==> src/rtl/pcie_pkg.sv <==
// Shared PCIe/DMA definitions: TLP header constants, register indices,
// DMA writer state type and a memory-write header builder.
package pcie_pkg;

  localparam logic [7:0]  MWR32_FMT_TYPE  = 8'h40;  // fmt 3DW+data, type MWr
  localparam logic        REG_DMABASE     = 1'b0;
  localparam logic        REG_DMACTRL     = 1'b1;
  localparam int unsigned TLP_QWS_DEFAULT = 16;

  typedef enum logic [2:0] {
    ST_IDLE,
    ST_HDR0,
    ST_HDR1,
    ST_DATA,
    ST_MSI
  } dma_state_t;

  // Builds {DW1,DW0} of a 3DW memory-write header: TC0, no attributes,
  // tag 0, all byte enables set.
  function automatic logic [63:0] mk_mwr_hdr(input logic [15:0] req_id,
                                             input logic [9:0]  len_dw);
    logic [31:0] dw0;
    logic [31:0] dw1;
    dw0 = {MWR32_FMT_TYPE, 14'h0000, len_dw};
    dw1 = {req_id, 8'h00, 4'hF, 4'hF};
    return {dw1, dw0};
  endfunction

endpackage

==> src/rtl/dma_tlp_writer_if.sv <==
// Bundle of register, source FIFO, TX stream and MSI signals around the
// DMA TLP writer. master = the writer, slave = its surroundings.
interface dma_tlp_writer_if;

  logic [12:0] cfgBusDev_in;
  logic        regAddr_in;
  logic [31:0] regWrData_in;
  logic        regWrValid_in;
  logic [63:0] srcData_in;
  logic        srcValid_in;
  logic        srcReady_out;
  logic [63:0] txData_out;
  logic        txValid_out;
  logic        txReady_in;
  logic        txSOP_out;
  logic        txEOP_out;
  logic        msiReq_out;
  logic [4:0]  msiNum_out;
  logic        msiAck_in;
  logic        busy_out;

  modport master (
    input  cfgBusDev_in, regAddr_in, regWrData_in, regWrValid_in,
    input  srcData_in, srcValid_in, txReady_in, msiAck_in,
    output srcReady_out, txData_out, txValid_out, txSOP_out, txEOP_out,
    output msiReq_out, msiNum_out, busy_out
  );

  modport slave (
    output cfgBusDev_in, regAddr_in, regWrData_in, regWrValid_in,
    output srcData_in, srcValid_in, txReady_in, msiAck_in,
    input  srcReady_out, txData_out, txValid_out, txSOP_out, txEOP_out,
    input  msiReq_out, msiNum_out, busy_out
  );

endinterface

==> src/rtl/dma_tlp_writer.sv <==
// DMA responder: after DMABASE/DMACTRL are programmed, streams N memory-write
// TLPs of TLP_QWS quadwords from the source FIFO to the TX port, then raises MSI.
module dma_tlp_writer
  import pcie_pkg::*;
#(
  parameter int unsigned TLP_QWS = TLP_QWS_DEFAULT,
  parameter int unsigned MSI_NUM = 0
) (
  input  logic             clk_in,
  input  logic             rstn,
  dma_tlp_writer_if.master dma
);

  localparam int unsigned    QCW       = (TLP_QWS > 1) ? $clog2(TLP_QWS) : 1;
  localparam logic [QCW-1:0] QC_LAST   = QCW'(TLP_QWS - 1);
  localparam logic [31:0]    TLP_BYTES = 32'(TLP_QWS * 8);
  localparam logic [9:0]     LEN_DW    = 10'(2 * TLP_QWS);

  dma_state_t     state;
  logic [31:0]    base;
  logic [31:0]    addr;
  logic [15:0]    count;
  logic [QCW-1:0] qc;
  logic           data_xfer;

  assign data_xfer = (state == ST_DATA) && dma.srcValid_in && dma.txReady_in;

  // Control FSM plus DMA registers; registers are writable only while idle.
  always_ff @(posedge clk_in) begin
    if (!rstn) begin
      state <= ST_IDLE;
      base  <= '0;
      addr  <= '0;
      count <= '0;
      qc    <= '0;
    end else begin
      case (state)
        ST_IDLE: begin
          if (dma.regWrValid_in) begin
            if (dma.regAddr_in == REG_DMABASE) begin
              base <= {dma.regWrData_in[31:3], 3'b000};
            end else if ((dma.regAddr_in == REG_DMACTRL) &&
                         (dma.regWrData_in[15:0] != 16'd0)) begin
              count <= dma.regWrData_in[15:0];
              addr  <= base;
              qc    <= '0;
              state <= ST_HDR0;
            end
          end
        end
        ST_HDR0: if (dma.txReady_in) state <= ST_HDR1;
        ST_HDR1: begin
          if (dma.txReady_in) begin
            qc    <= '0;
            state <= ST_DATA;
          end
        end
        ST_DATA: begin
          if (data_xfer) begin
            if (qc == QC_LAST) begin
              qc    <= '0;
              addr  <= addr + TLP_BYTES;
              count <= count - 16'd1;
              state <= (count == 16'd1) ? ST_MSI : ST_HDR0;
            end else begin
              qc <= qc + QCW'(1);
            end
          end
        end
        ST_MSI:  if (dma.msiAck_in) state <= ST_IDLE;
        default: state <= ST_IDLE;
      endcase
    end
  end

  // Output decode from state; in DATA the source beat passes straight through
  // so a source stall drops txValid instead of inserting a bubble beat.
  always_comb begin
    dma.txValid_out  = 1'b0;
    dma.txSOP_out    = 1'b0;
    dma.txEOP_out    = 1'b0;
    dma.txData_out   = '0;
    dma.srcReady_out = 1'b0;
    dma.msiReq_out   = 1'b0;
    dma.msiNum_out   = 5'(MSI_NUM);
    dma.busy_out     = (state != ST_IDLE) && !((state == ST_MSI) && dma.msiAck_in);
    case (state)
      ST_HDR0: begin
        dma.txValid_out = 1'b1;
        dma.txSOP_out   = 1'b1;
        dma.txData_out  = mk_mwr_hdr({dma.cfgBusDev_in, 3'b000}, LEN_DW);
      end
      ST_HDR1: begin
        dma.txValid_out = 1'b1;
        dma.txData_out  = {32'h0, addr};
      end
      ST_DATA: begin
        dma.txValid_out  = dma.srcValid_in;
        dma.txData_out   = dma.srcData_in;
        dma.txEOP_out    = (qc == QC_LAST);
        dma.srcReady_out = data_xfer;
      end
      ST_MSI:  dma.msiReq_out = 1'b1;
      default: ;
    endcase
  end

endmodule
==> src/flat_wrapper.sv <==
// flat-port wrapper written by rule: the top's interface ports become plain ports
module dma_tlp_writer_flat import pcie_pkg::*;
#(
  parameter int unsigned TLP_QWS = TLP_QWS_DEFAULT,
  parameter int unsigned MSI_NUM = 0
)
  (clk_in, rstn, dma_cfgBusDev_in, dma_regAddr_in, dma_regWrData_in, dma_regWrValid_in, dma_srcData_in, dma_srcValid_in, dma_txReady_in, dma_msiAck_in, dma_srcReady_out, dma_txData_out, dma_txValid_out, dma_txSOP_out, dma_txEOP_out, dma_msiReq_out, dma_msiNum_out, dma_busy_out);
  dma_tlp_writer_if dma_i ();
  input  logic clk_in;
  input  logic rstn;
  input wire logic [$bits(dma_i.cfgBusDev_in)-1:0] dma_cfgBusDev_in;
  input wire logic [$bits(dma_i.regAddr_in)-1:0] dma_regAddr_in;
  input wire logic [$bits(dma_i.regWrData_in)-1:0] dma_regWrData_in;
  input wire logic [$bits(dma_i.regWrValid_in)-1:0] dma_regWrValid_in;
  input wire logic [$bits(dma_i.srcData_in)-1:0] dma_srcData_in;
  input wire logic [$bits(dma_i.srcValid_in)-1:0] dma_srcValid_in;
  input wire logic [$bits(dma_i.txReady_in)-1:0] dma_txReady_in;
  input wire logic [$bits(dma_i.msiAck_in)-1:0] dma_msiAck_in;
  output wire logic [$bits(dma_i.srcReady_out)-1:0] dma_srcReady_out;
  output wire logic [$bits(dma_i.txData_out)-1:0] dma_txData_out;
  output wire logic [$bits(dma_i.txValid_out)-1:0] dma_txValid_out;
  output wire logic [$bits(dma_i.txSOP_out)-1:0] dma_txSOP_out;
  output wire logic [$bits(dma_i.txEOP_out)-1:0] dma_txEOP_out;
  output wire logic [$bits(dma_i.msiReq_out)-1:0] dma_msiReq_out;
  output wire logic [$bits(dma_i.msiNum_out)-1:0] dma_msiNum_out;
  output wire logic [$bits(dma_i.busy_out)-1:0] dma_busy_out;
  assign dma_i.cfgBusDev_in = dma_cfgBusDev_in;
  assign dma_i.regAddr_in = dma_regAddr_in;
  assign dma_i.regWrData_in = dma_regWrData_in;
  assign dma_i.regWrValid_in = dma_regWrValid_in;
  assign dma_i.srcData_in = dma_srcData_in;
  assign dma_i.srcValid_in = dma_srcValid_in;
  assign dma_i.txReady_in = dma_txReady_in;
  assign dma_i.msiAck_in = dma_msiAck_in;
  assign dma_srcReady_out = dma_i.srcReady_out;
  assign dma_txData_out = dma_i.txData_out;
  assign dma_txValid_out = dma_i.txValid_out;
  assign dma_txSOP_out = dma_i.txSOP_out;
  assign dma_txEOP_out = dma_i.txEOP_out;
  assign dma_msiReq_out = dma_i.msiReq_out;
  assign dma_msiNum_out = dma_i.msiNum_out;
  assign dma_busy_out = dma_i.busy_out;
  dma_tlp_writer #(.TLP_QWS(TLP_QWS), .MSI_NUM(MSI_NUM)) u_core (.clk_in(clk_in), .rstn(rstn), .dma(dma_i));
endmodule
==> config.mk <==
export PLATFORM = ihp-sg13g2
export DESIGN_NAME = dma_tlp_writer_flat
export DESIGN_NICKNAME = d
export VERILOG_FILES = /design/src/rtl/pcie_pkg.sv /design/src/rtl/dma_tlp_writer_if.sv /design/src/rtl/dma_tlp_writer.sv /design/src/flat_wrapper.sv
export SDC_FILE = /design/constraint.sdc
export NUM_CORES = 1
export LEC_CHECK = 0
export ABC_CLOCK_PERIOD_IN_PS = 1750
export BUFFER_PORTS_ARGS = -buffer_cell sg13g2_buf_2
export CAP_MARGIN = 20
export CORE_UTILIZATION = 39
export DETAILED_ROUTE_END_ITERATION = 7
export HOLD_SLACK_MARGIN = 0.05
export SYNTH_ARGS = -nofsm -noshare
export SYNTH_HDL_FRONTEND = slang
export SYNTH_SLANG_ARGS = --single-unit
==> constraint.sdc <==
create_clock -name clk_in -period 1.75 [get_ports clk_in]
set_input_delay 0.35 -clock clk_in [delete_from_list [all_inputs] [get_ports clk_in]]
set_output_delay 0.35 -clock clk_in [all_outputs]
set_load 0.02 [all_outputs]
==> out/qor.txt, run 1 <==
Final instance area = 13300 sq um
Worst min-delay path category = in -> reg
Summed instance area of the synthesized netlist = 9970 sq um
Routed len/inst = 24.0 um
Internal power contribution = 0.00512 W
Height of the chip = 195 um
Number of global-route vias before repair = 5839
Final setup violating endpoints = 0
CP Capture Type = output port
Remaining antenna violation count = 0
Aggregate routed wire length = 25200 um
Result of the run = finished with violations
Grt total ovfl = 0
Die Span X = 195 um
Effective utilization at floorplan = 0.404
Startpoint-to-endpoint class of the critical path = reg -> out
Total negative setup slack = 0 ns
Half-perimeter wire length of the detailed placement result = 20700 um
Worst Max-Slew Pin Slew = 0.308 ns
Fraction of power consumed by sequential logic = 0.407
Number of nets in the layout = 1152
Area fraction in compound gates after synthesis = 0.192
Cell type contributing the most total cell area after synthesis = sg13g2_dfrbpq_1
Simple-Gate Fraction of Synth Area = 0.255
Number of diodes added for antenna fixing = 0
Max-fanout violation count = 1
Post-layout utilization of the core = 0.537
Post-synthesis sequential element count = 81
Global routing Metal4 resource utilization = 0.000232
Switching Share = 0.286
MaxCap Viol Count = 0
Fraction of final layout cells with drive strength greater than 1 = 0.225
Area grow syn2layout = 32.9%
Share of the clock period used by the worst path = 0.922
TritonCTS clock tree = built
Via/cell ratio = 5.47
Power per cell area = 541 nW/um^2
Worst vdd ir = 10.8 mV
Sequential area share after synthesis = 0.398
Post-synth top flop = sg13g2_dfrbpq_1
Leading cell type in the layout, fill and taps excluded = sg13g2_buf_2
Max-slew violations = 0
Post-synthesis mux area share = 0.0601
Combinational group share of total power = 0.311
Detailed-routing iteration count for the pre-antenna-repair pass = 4
Net switching power figure = 0.00205 W
Static leakage power = 780 nW
Number of placement rows = 41
# IOs = 191
Pin count of the biggest net entering global routing = 17
Initial DRC Count = 221
Count of port buffers added during placement = 185
Combinational family with the most area after synthesis = simple AND/OR/NAND/NOR gates
Cells taking the most area after synthesis = sg13g2_dfrbpq_1, sg13g2_a21oi_1, sg13g2_and2_1
Inserted Clock Buffers = 17
Hold violation count in the final report = 0
Yosys cell types = 34
Routability congestion estimate = 0.553
Number of warnings reported in the yosys synthesis log = 1
Violations in the final reports = fanout limit
Remaining design rule violation count = 0
Post-Route Skew = 0.00467 ns
Data arrival time of the critical path = 1.26 ns
Worst hold margin = 0.256 ns
Unrepaired setup endpoints after global routing = false
Largest fanout on the critical path = 8
Required time of the worst setup path = 1.40 ns
Layout fillers = 1478
Mean instance size in the synthesized netlist = 13.8 sq um
Most Crowded Layer GR = Metal2
CTS Buffer Depth = 2
Total number of tap cells = 0
Clock insertion delay at the later pin of the skew report = 0.30 ns
Slowest cell delay on critical path = 0.23 ns
Vias = 5740
Critical-path cell with the highest stage delay = sg13g2_dfrbpq_2
Gate count of the mapped netlist = 721
First-pass GRT wire length = 38600 um
Crit-path cells = buf_1, inv_1, nor2_2, buf_4, buf_2, a22oi_1, inv_1, buf_2
Clock sink total = 81
CTS Root Buffer Type = sg13g2_buf_8
Maximum operating frequency = 0.620 GHz
Max H-tree Level = 4
Final worst path period need = 1.61 ns
Metal2 Use GR = 0.220
Number of antenna violations at the first check in global routing = 0
Most used cells in the layout excluding fill and tap cells = sg13g2_buf_2, sg13g2_a21oi_1, sg13g2_tiehi
XOR/XNOR Fraction of Synth Area = 0
Crit start category = flop
Count of hold-fix buffers inserted at cts = 0
Worst slew margin = 0.877
Clock group share of total power = 0.282
Area fraction of the dominant cell type after synthesis = 0.398
Standard cell core area = 24700 sq um
Die footprint = 38000 sq um
Instance area after placement = 12300 sq um
Metal3 layer usage reported by global route = 0.138
Clk pin slew, worst setup/hold paths = 0.03 ns
Overall routing resource usage = 0.0872
critical path, delay by kind of cell (launching register included):
family | cells | cell delay [ns]
compound gates | 1 | 0.09
buf+inv | 6 | 0.58
flops | 1 | 0.23
simple gates | 1 | 0.08
timing repair:
action	CTS	global route
pin swaps	0	1
setup buffers	1	5
setup endpoints to repair	43	45
gates resized for setup	9	8
power groups by stage:
stage	logic, W	clock network [W]	registers [W]
4_1_cts	0.00221	0.00206	0.00292
2_1_floorplan	0.00150	0	0.00288
5_1_grt	0.00246	0.00214	0.00294
3_3_place_gp	0.00218	0	0.00294
3_5_place_dp	0.00219	0	0.00294
6_report	0.00223	0.00202	0.00292
final cells by class:
class / count / area, sq um / share of cell area
Clock buffer: 17 / 749 / 0.0565
Multi-Input combinational cell: 519 / 5070 / 0.382
Tie cell: 86 / 624 / 0.0471
Clock inverter: 15 / 81.6 / 0.00616
Sequential cell: 81 / 3970 / 0.300
Timing Repair Buffer: 280 / 2480 / 0.187
Inverter: 51 / 278 / 0.0209
kinds of logic (layout without fill, tap and decap cells):
kind of cell	count (synthesis)	after routing
compound gates	196	196
other cells	2	86
buf+inv	119	363
simple gates	290	290
mux	33	33
flops	81	81
cells in the mapped netlist (all sizes together), types with 2 or more instances:
cell / instances
a21oi: 83
dfrbpq: 81
nand2: 69
and2: 68
buf: 68
o21ai: 59
inv: 51
a22oi: 38
nor2: 38
mux2: 33
nor3: 29
nand3: 23
nand2b: 19
or2: 10
nand4: 9
a21o: 8
a221oi: 8
nor4: 8
and4: 5
and3: 4
nor2b: 4
nand3b: 2
per-layer routing:
| layer | vias up | wire (um) |
|---|---|---|
| Metal4 | 0 | 660 |
| Metal5 | - | 0 |
| Metal1 | 3084 | - |
| Metal2 | 2547 | 13500 |
| Metal3 | 109 | 11000 |
through the flow:
| stage | total power [W] | std cells | worst slack (ns) |
|---|---|---|---|
| 6_report | 0.00718 | 1049 | 0.137 |
| 5_1_grt | 0.00754 | 1049 | 0.00613 |
| 4_1_cts | 0.00719 | 1044 | 0.0293 |
| 3_5_place_dp | 0.00513 | 1011 | 0.0219 |
| 3_3_place_gp | 0.00512 | 1011 | -0.000622 |
| 2_1_floorplan | 0.00438 | 805 | 0.335 |
registers in the layout, indices dropped and copies added, names as in the netlist:
signal,count
u_core.state,3
u_core.base,29
u_core.count,16
u_core.qc,4
u_core.addr,29
path summary, 6_finish.rpt:
| check | startpoint | cells after the start | slack [ns] | end |
|---|---|---|---|---|
| min reg2reg | u_core.addr[3]$_SDFFE_PN0P_ | 2 | 0.30 | u_core.addr[3]$_SDFFE_PN0P_ |
| max | u_core.state[1]$_SDFFE_PN0P_ | 8 | 0.14 | dma_txData_out[20] |
| max reg2reg | u_core.state[2]$_SDFFE_PN0P_ | 9 | 0.23 | u_core.addr[29]$_SDFFE_PN0P_ |
| min | rstn | 2 | 0.26 | u_core.base[26]$_SDFFE_PN0P_ |
(Power assumes the default switching activity.)
==> run 2, diff against run 1 <==
- RECOVER_POWER: not set -> 25
==> run 2 against run 1 <==
  * The flow still finishes with violations (fanout limit)
  * Sequential power is essentially flat
  * Wire length is essentially flat
  * Critical path depth is the same
  * Maximum frequency shrank 0.68%
  * Die area is the same
  * Global-route usage is the same
  * Cell area is essentially flat
  * Via count shrank 0.17%
  * Worst setup slack lost 0.011 ns
  * Largest cell class unchanged
  * Largest power group unchanged
==> out/qor.txt, run 2 (same netlist as run 1, synthesis figures left out) <==
Vias = 5730
WL Metal3 = 11000 um
Max H-tree Level = 4
Place WS = 0.0219 ns
Post-Route Skew = 0.00448 ns
Die Span X = 195 um
Share of the clock period used by the worst path = 0.928
Final worst path period need = 1.62 ns
Worst min-delay path category = in -> reg
Final setup violating endpoints = 0
Largest fanout on the critical path = 8
Pin count of the biggest net entering global routing = 17
CTS Root Buffer Type = sg13g2_buf_8
Crit start category = flop
Fraction of final layout cells with drive strength greater than 1 = 0.218
Total negative setup slack = 0 ns
Number of diodes added for antenna fixing = 0
Maximum operating frequency = 0.616 GHz
Storage cell area = 3970 sq um
CP Capture Type = output port
Static leakage power = 780 nW
Sum of routed wire segments on Metal2 = 13600 um
Clock sink total = 81
Area grow syn2layout = 32.8%
Standard cell core area = 24700 sq um
Count of port buffers added during placement = 185
Remaining design rule violation count = 0
Number of antenna violations at the first check in global routing = 0
First-pass GRT wire length = 38600 um
Number of global-route vias before repair = 5839
Aggregate routed wire length = 25200 um
MaxCap Viol Count = 0
Max-fanout violation count = 1
Routability congestion estimate = 0.553
Height of the chip = 195 um
Data arrival time of the critical path = 1.27 ns
Worst Max-Slew Pin Slew = 0.302 ns
Smallest setup slack after layout = 0.126 ns
Largest registers = u_core.addr (29), u_core.base (29), u_core.count (16)
Leading cell type in the layout, fill and taps excluded = sg13g2_buf_2
Result of the run = finished with violations
Half-perimeter wire length of the detailed placement result = 20700 um
Metal4 wirelength from detailed routing = 541 um
Power per cell area = 541 nW/um^2
CTS Buffer Depth = 2
Top routing layer in use = Metal4
Count of hold-fix buffers inserted at cts = 0
Hold violation count in the final report = 0
Clock insertion delay at the later pin of the skew report = 0.30 ns
PnR Total Power = 0.00716 W
Die footprint = 38000 sq um
Overall routing resource usage = 0.0872
Footprint of the multi-input gates = 5070 sq um
Effective utilization at floorplan = 0.404
Total number of tap cells = 0
Number of placement rows = 41
Layout fillers = 1479
Inserted Clock Buffers = 17
Required time of the worst setup path = 1.40 ns
Unrepaired setup endpoints after global routing = false
Max-slew violations = 0
Detailed-routing iteration count for the pre-antenna-repair pass = 4
Violations in the final reports = fanout limit
Routed len/inst = 24.0 um
Worst slew margin = 0.880
Worst vdd ir = 10.8 mV
TritonCTS clock tree = built
Startpoint-to-endpoint class of the critical path = reg -> out
# IOs = 191
Grt total ovfl = 0
Initial DRC Count = 230
Number of nets in the layout = 1152
Most used cells in the layout excluding fill and tap cells = sg13g2_buf_2, sg13g2_a21oi_1, sg13g2_tiehi
Clk pin slew, worst setup/hold paths = 0.03 ns
Via/cell ratio = 5.46
Remaining antenna violation count = 0
==> run 2: repair_timing <==
| action | in CTS | in global routing |
|---|---|---|
| gates cloned | 0 | 0 |
| setup buffers | 1 | 5 |
| resized for setup | 9 | 8 |
| pin swaps | 0 | 1 |
| setup endpoints to repair | 43 | 45 |
==> run 2: path summary, 6_finish.rpt <==
path | start | endpoint | slack (ns) | depth (start not counted)
setup / recovery | u_core.state[1]$_SDFFE_PN0P_ | dma_txData_out[20] | 0.13 | 8
hold reg to reg | u_core.addr[3]$_SDFFE_PN0P_ | u_core.addr[3]$_SDFFE_PN0P_ | 0.30 | 2
setup reg to reg | u_core.state[2]$_SDFFE_PN0P_ | u_core.addr[29]$_SDFFE_PN0P_ | 0.22 | 9
hold / removal | rstn | u_core.base[26]$_SDFFE_PN0P_ | 0.25 | 2
==> run 2: power breakdown <==
group	total (W)	switching, W	internal [W]
combinational	0.00222	0.00131	0.000915
sequential	0.00292	0.000121	0.00280
clock	0.00202	0.000629	0.00139
total	0.00716	0.00206	0.00511
==> run 2: through the flow <==
| stage | hold slack, ns | instance area [sq um] | cells | util |
|---|---|---|---|---|
| floorplan | 0.271 | 10600 | 805 | - |
| global placement | 0.287 | 12300 | 1011 | 0.500 |
| detailed placement | 0.292 | 12300 | 1011 | 0.500 |
| CTS | 0.250 | 13200 | 1044 | 0.534 |
| global route | 0.252 | 13200 | 1049 | 0.536 |
| finish | 0.255 | 13200 | 1049 | 0.536 |
==> run 2: metal layers <==
| layer | global-route usage | up-vias |
|---|---|---|
| Metal1 | - | 3085 |
| Metal2 | 0.220 | 2548 |
| Metal3 | 0.138 | 97 |
| Metal4 | 0.000232 | 0 |
| Metal5 | 0 | - |
==> run 2: layout make-up <==
| class | instances | share of cell area |
|---|---|---|
| Sequential cell | 81 | 0.300 |
| Tie cell | 86 | 0.0471 |
| Inverter | 51 | 0.0210 |
| Multi-Input combinational cell | 519 | 0.383 |
| Clock inverter | 15 | 0.00617 |
| Timing Repair Buffer | 280 | 0.186 |
| Clock buffer | 17 | 0.0566 |
==> run 2: worst max-delay path, cell delays in order (launching register included) <==
cell and delay [ns]:
sg13g2_dfrbpq_2 0.23, sg13g2_buf_1 0.12, sg13g2_inv_1 0.08, sg13g2_nor2_2 0.08
sg13g2_buf_4 0.12, sg13g2_buf_2 0.12, sg13g2_a22oi_1 0.09, sg13g2_inv_1 0.04
sg13g2_buf_2 0.10
==> run 3, diff against run 2 <==
- ABC_AREA: not set -> 1
==> run 3 against run 2 <==
  * Critical path depth up 4
  * Cell area down 1.1%
  * Critical path type is now reg -> reg
  * Clock skew down 0.00087 ns
  * Synthesized area down 7.1%
  * Worst setup slack worse by 0.041 ns
  * Largest power group unchanged
  * Register-to-register slack worse by 0.14 ns
  * Maximum frequency down 2.5%
  * Die area down 5.8%
  * Power up 9.3%
  * Synthesized cell count down 0.97%
  * Critical endpoint is now u_core.addr[27]$_SDFFE_PN0P_
  * The flow still finishes with violations (fanout limit)
  * Worst hold slack worse by 0.035 ns
  * Combinational power up 19%
==> out/qor.txt, run 3 <==
Result of the run = finished with violations
Violations in the final reports = fanout limit
Storage cell area = 3970 sq um
Post-Route Skew = 0.00361 ns
Largest fanout on the critical path = 4
Cells on worst reg2reg path = 12
Post-placement cell count = 1031
Vias = 5595
Static leakage power = 697 nW
TritonCTS clock tree = built
Max-fanout violation count = 1
Pin count of the biggest net entering global routing = 17
Remaining antenna violation count = 0
Number of warnings reported in the yosys synthesis log = 1
Overall routing resource usage = 0.0894
Sequential area share after synthesis = 0.428
Area fraction of the dominant cell type after synthesis = 0.428
Number of diodes added for antenna fixing = 0
CP Capture Type = flop
Area grow syn2layout = 41.3%
Smallest setup slack after layout = 0.0848 ns
Effective utilization at floorplan = 0.399
Post-synth top flop = sg13g2_dfrbpq_1
Max-slew violations = 0
Total number of tap cells = 0
Largest registers = u_core.addr (29), u_core.base (29), u_core.count (16)
Layout fillers = 1383
CTS Buffer Depth = 2
Maximum operating frequency = 0.601 GHz
Summed instance area of the synthesized netlist = 9270 sq um
Count of placed standard cells in the final layout, fillers left out = 1079
Post-layout utilization of the core = 0.564
Crit start category = flop
Via/cell ratio = 5.19
Clk pin slew, worst setup/hold paths = 0.03 ns
Max H-tree Level = 4
Count of port buffers added during placement = 185
Share of the clock period used by the worst path = 0.952
Most used cells in the layout excluding fill and tap cells = sg13g2_buf_2, sg13g2_o21ai_1, sg13g2_inv_1
Unrepaired setup endpoints after global routing = true
Startpoint-to-endpoint class of the critical path = reg -> reg
Final setup violating endpoints = 0
Hold Startpoint = dma_regWrData_in[29]
Fraction of final layout cells with drive strength greater than 1 = 0.257
Required time of the worst setup path = 1.91 ns
Worst slew margin = 0.887
Mean instance size in the synthesized netlist = 13.0 sq um
Slowest cell delay on critical path = 0.19 ns
R2R Path Start = u_core.addr[9]$_SDFFE_PN0P_
Data arrival time of the critical path = 1.82 ns
Worst Max-Slew Pin Slew = 0.284 ns
Hold violation count in the final report = 0
Depth of the worst hold-timing path = 3
Crit-path cells = nand3_1, nor3_2, nand4_1, buf_2, nor3_2, nand3_1, nor3_2, nand2_2, buf_2, nand2_2, nand2_2, a221oi_1
Yosys cell types = 31
Cells taking the most area after synthesis = sg13g2_dfrbpq_1, sg13g2_o21ai_1, sg13g2_a21oi_1
Top cells by instance count after synthesis = sg13g2_o21ai_1, sg13g2_inv_1, sg13g2_nand2_1
Half-perimeter wire length of the detailed placement result = 19900 um
Inserted Clock Buffers = 17
Aggregate routed wire length = 24200 um
Final worst path period need = 1.67 ns
Clock sink total = 81
Power per cell area = 598 nW/um^2
Height of the chip = 189 um
PnR Total Power = 0.00783 W
Grt total ovfl = 0
Number of placement rows = 40
Initial DRC Count = 192
Clock insertion delay at the later pin of the skew report = 0.30 ns
Register-to-register setup slack = 0.08 ns
Gate count of the mapped netlist = 714
Worst hold margin = 0.220 ns
# IOs = 191
Routability congestion estimate = 0.603
End point of the most critical hold path = u_core.base[29]$_SDFFE_PN0P_
Place WS = 0.0243 ns
Routed len/inst = 22.4 um
Reg2reg end = u_core.addr[27]$_SDFFE_PN0P_
Die Span X = 189 um
Number of global-route vias before repair = 5747
Worst vdd ir = 7.01 mV
Number of antenna violations at the first check in global routing = 0
Worst min-delay path category = in -> reg
First-pass GRT wire length = 36800 um
Footprint of the multi-input gates = 4340 sq um
Leading cell type in the layout, fill and taps excluded = sg13g2_buf_2
Detailed-routing iteration count for the pre-antenna-repair pass = 6
Cell type contributing the most total cell area after synthesis = sg13g2_dfrbpq_1
Standard cell core area = 23200 sq um
MaxCap Viol Count = 0
Remaining design rule violation count = 0
CTS Root Buffer Type = sg13g2_buf_8
Library cell with the highest instance count after synthesis = sg13g2_o21ai_1
Die footprint = 35800 sq um
Number of nets in the layout = 1182
Critical-path cell with the highest stage delay = sg13g2_dfrbpq_2
Post-synthesis sequential element count = 81
-- run 3: how the worst max path moves through the flow --
stage | slack, ns | depth (start not counted) | startpoint | endpoint
2_1_floorplan | 0.15 | 14 | u_core.state[0]$_SDFFE_PN0P_ | u_core.addr[19]$_SDFFE_PN0P_
6_report | 0.08 | 12 | u_core.addr[9]$_SDFFE_PN0P_ | u_core.addr[27]$_SDFFE_PN0P_
4_1_cts | 0.01 | 7 | u_core.state[0]$_SDFFE_PN0P_ | dma_txData_out[23]
3_3_place_gp | 0.06 | 14 | dma_regWrData_in[6] | u_core.count[9]$_SDFFE_PN0P_
3_5_place_dp | 0.02 | 14 | dma_regWrData_in[6] | u_core.count[9]$_SDFFE_PN0P_
5_1_grt | -0.11 | 12 | u_core.addr[8]$_SDFFE_PN0P_ | u_core.addr[27]$_SDFFE_PN0P_
-- run 3: worst max-delay path, delay by kind of cell, from the launching register on --
kind | cells | cell delay, ns
compound gates | 1 | 0.13
flops | 1 | 0.19
buf+inv | 2 | 0.22
simple gates | 9 | 0.99
-- run 3: cell families after synthesis --
logic type / share of synthesized area
compound gates: 0.257
simple gates: 0.203
other cells: 0.00157
flops: 0.428
buf+inv: 0.110
-- run 3: repair_timing --
action | CTS | global route
setup buffers | 2 | 15
resized for setup | 22 | 41
hold buffers | 0 | 0
endpoints found under the setup margin | 51 | 93
pin swaps | 0 | 14
-- run 3: layout make-up --
type                    count  share of cell area
multi-input cells         474               0.332
clock buffers              17              0.0572
clock inverters            15             0.00624
flip-flops and latches     81               0.303
inverters                 108              0.0462
repair buffers            298               0.208
tie cells                  86              0.0477
-- run 3: metal layers --
metal | wire length, um | global-route usage | share of wire
Metal2 | 11500 | 0.196 | 0.47
Metal3 | 12400 | 0.164 | 0.51
Metal4 | 348 | 0 | 0.014
Metal5 | 0 | 0 | 0
-- run 3: metrics by stage --
stage	TNS, ns	cell area [sq um]
floorplan	0	9880
global placement	0	11900
detailed placement	0	11900
CTS	0	12800
global route	-2.35	13100
finish	0	13100
-- run 3: power by group --
part           switching (W)  internal, W  total, W
Sequential          0.000147      0.00300   0.00315
Clock               0.000637      0.00139   0.00203
Combinational        0.00162      0.00103   0.00265
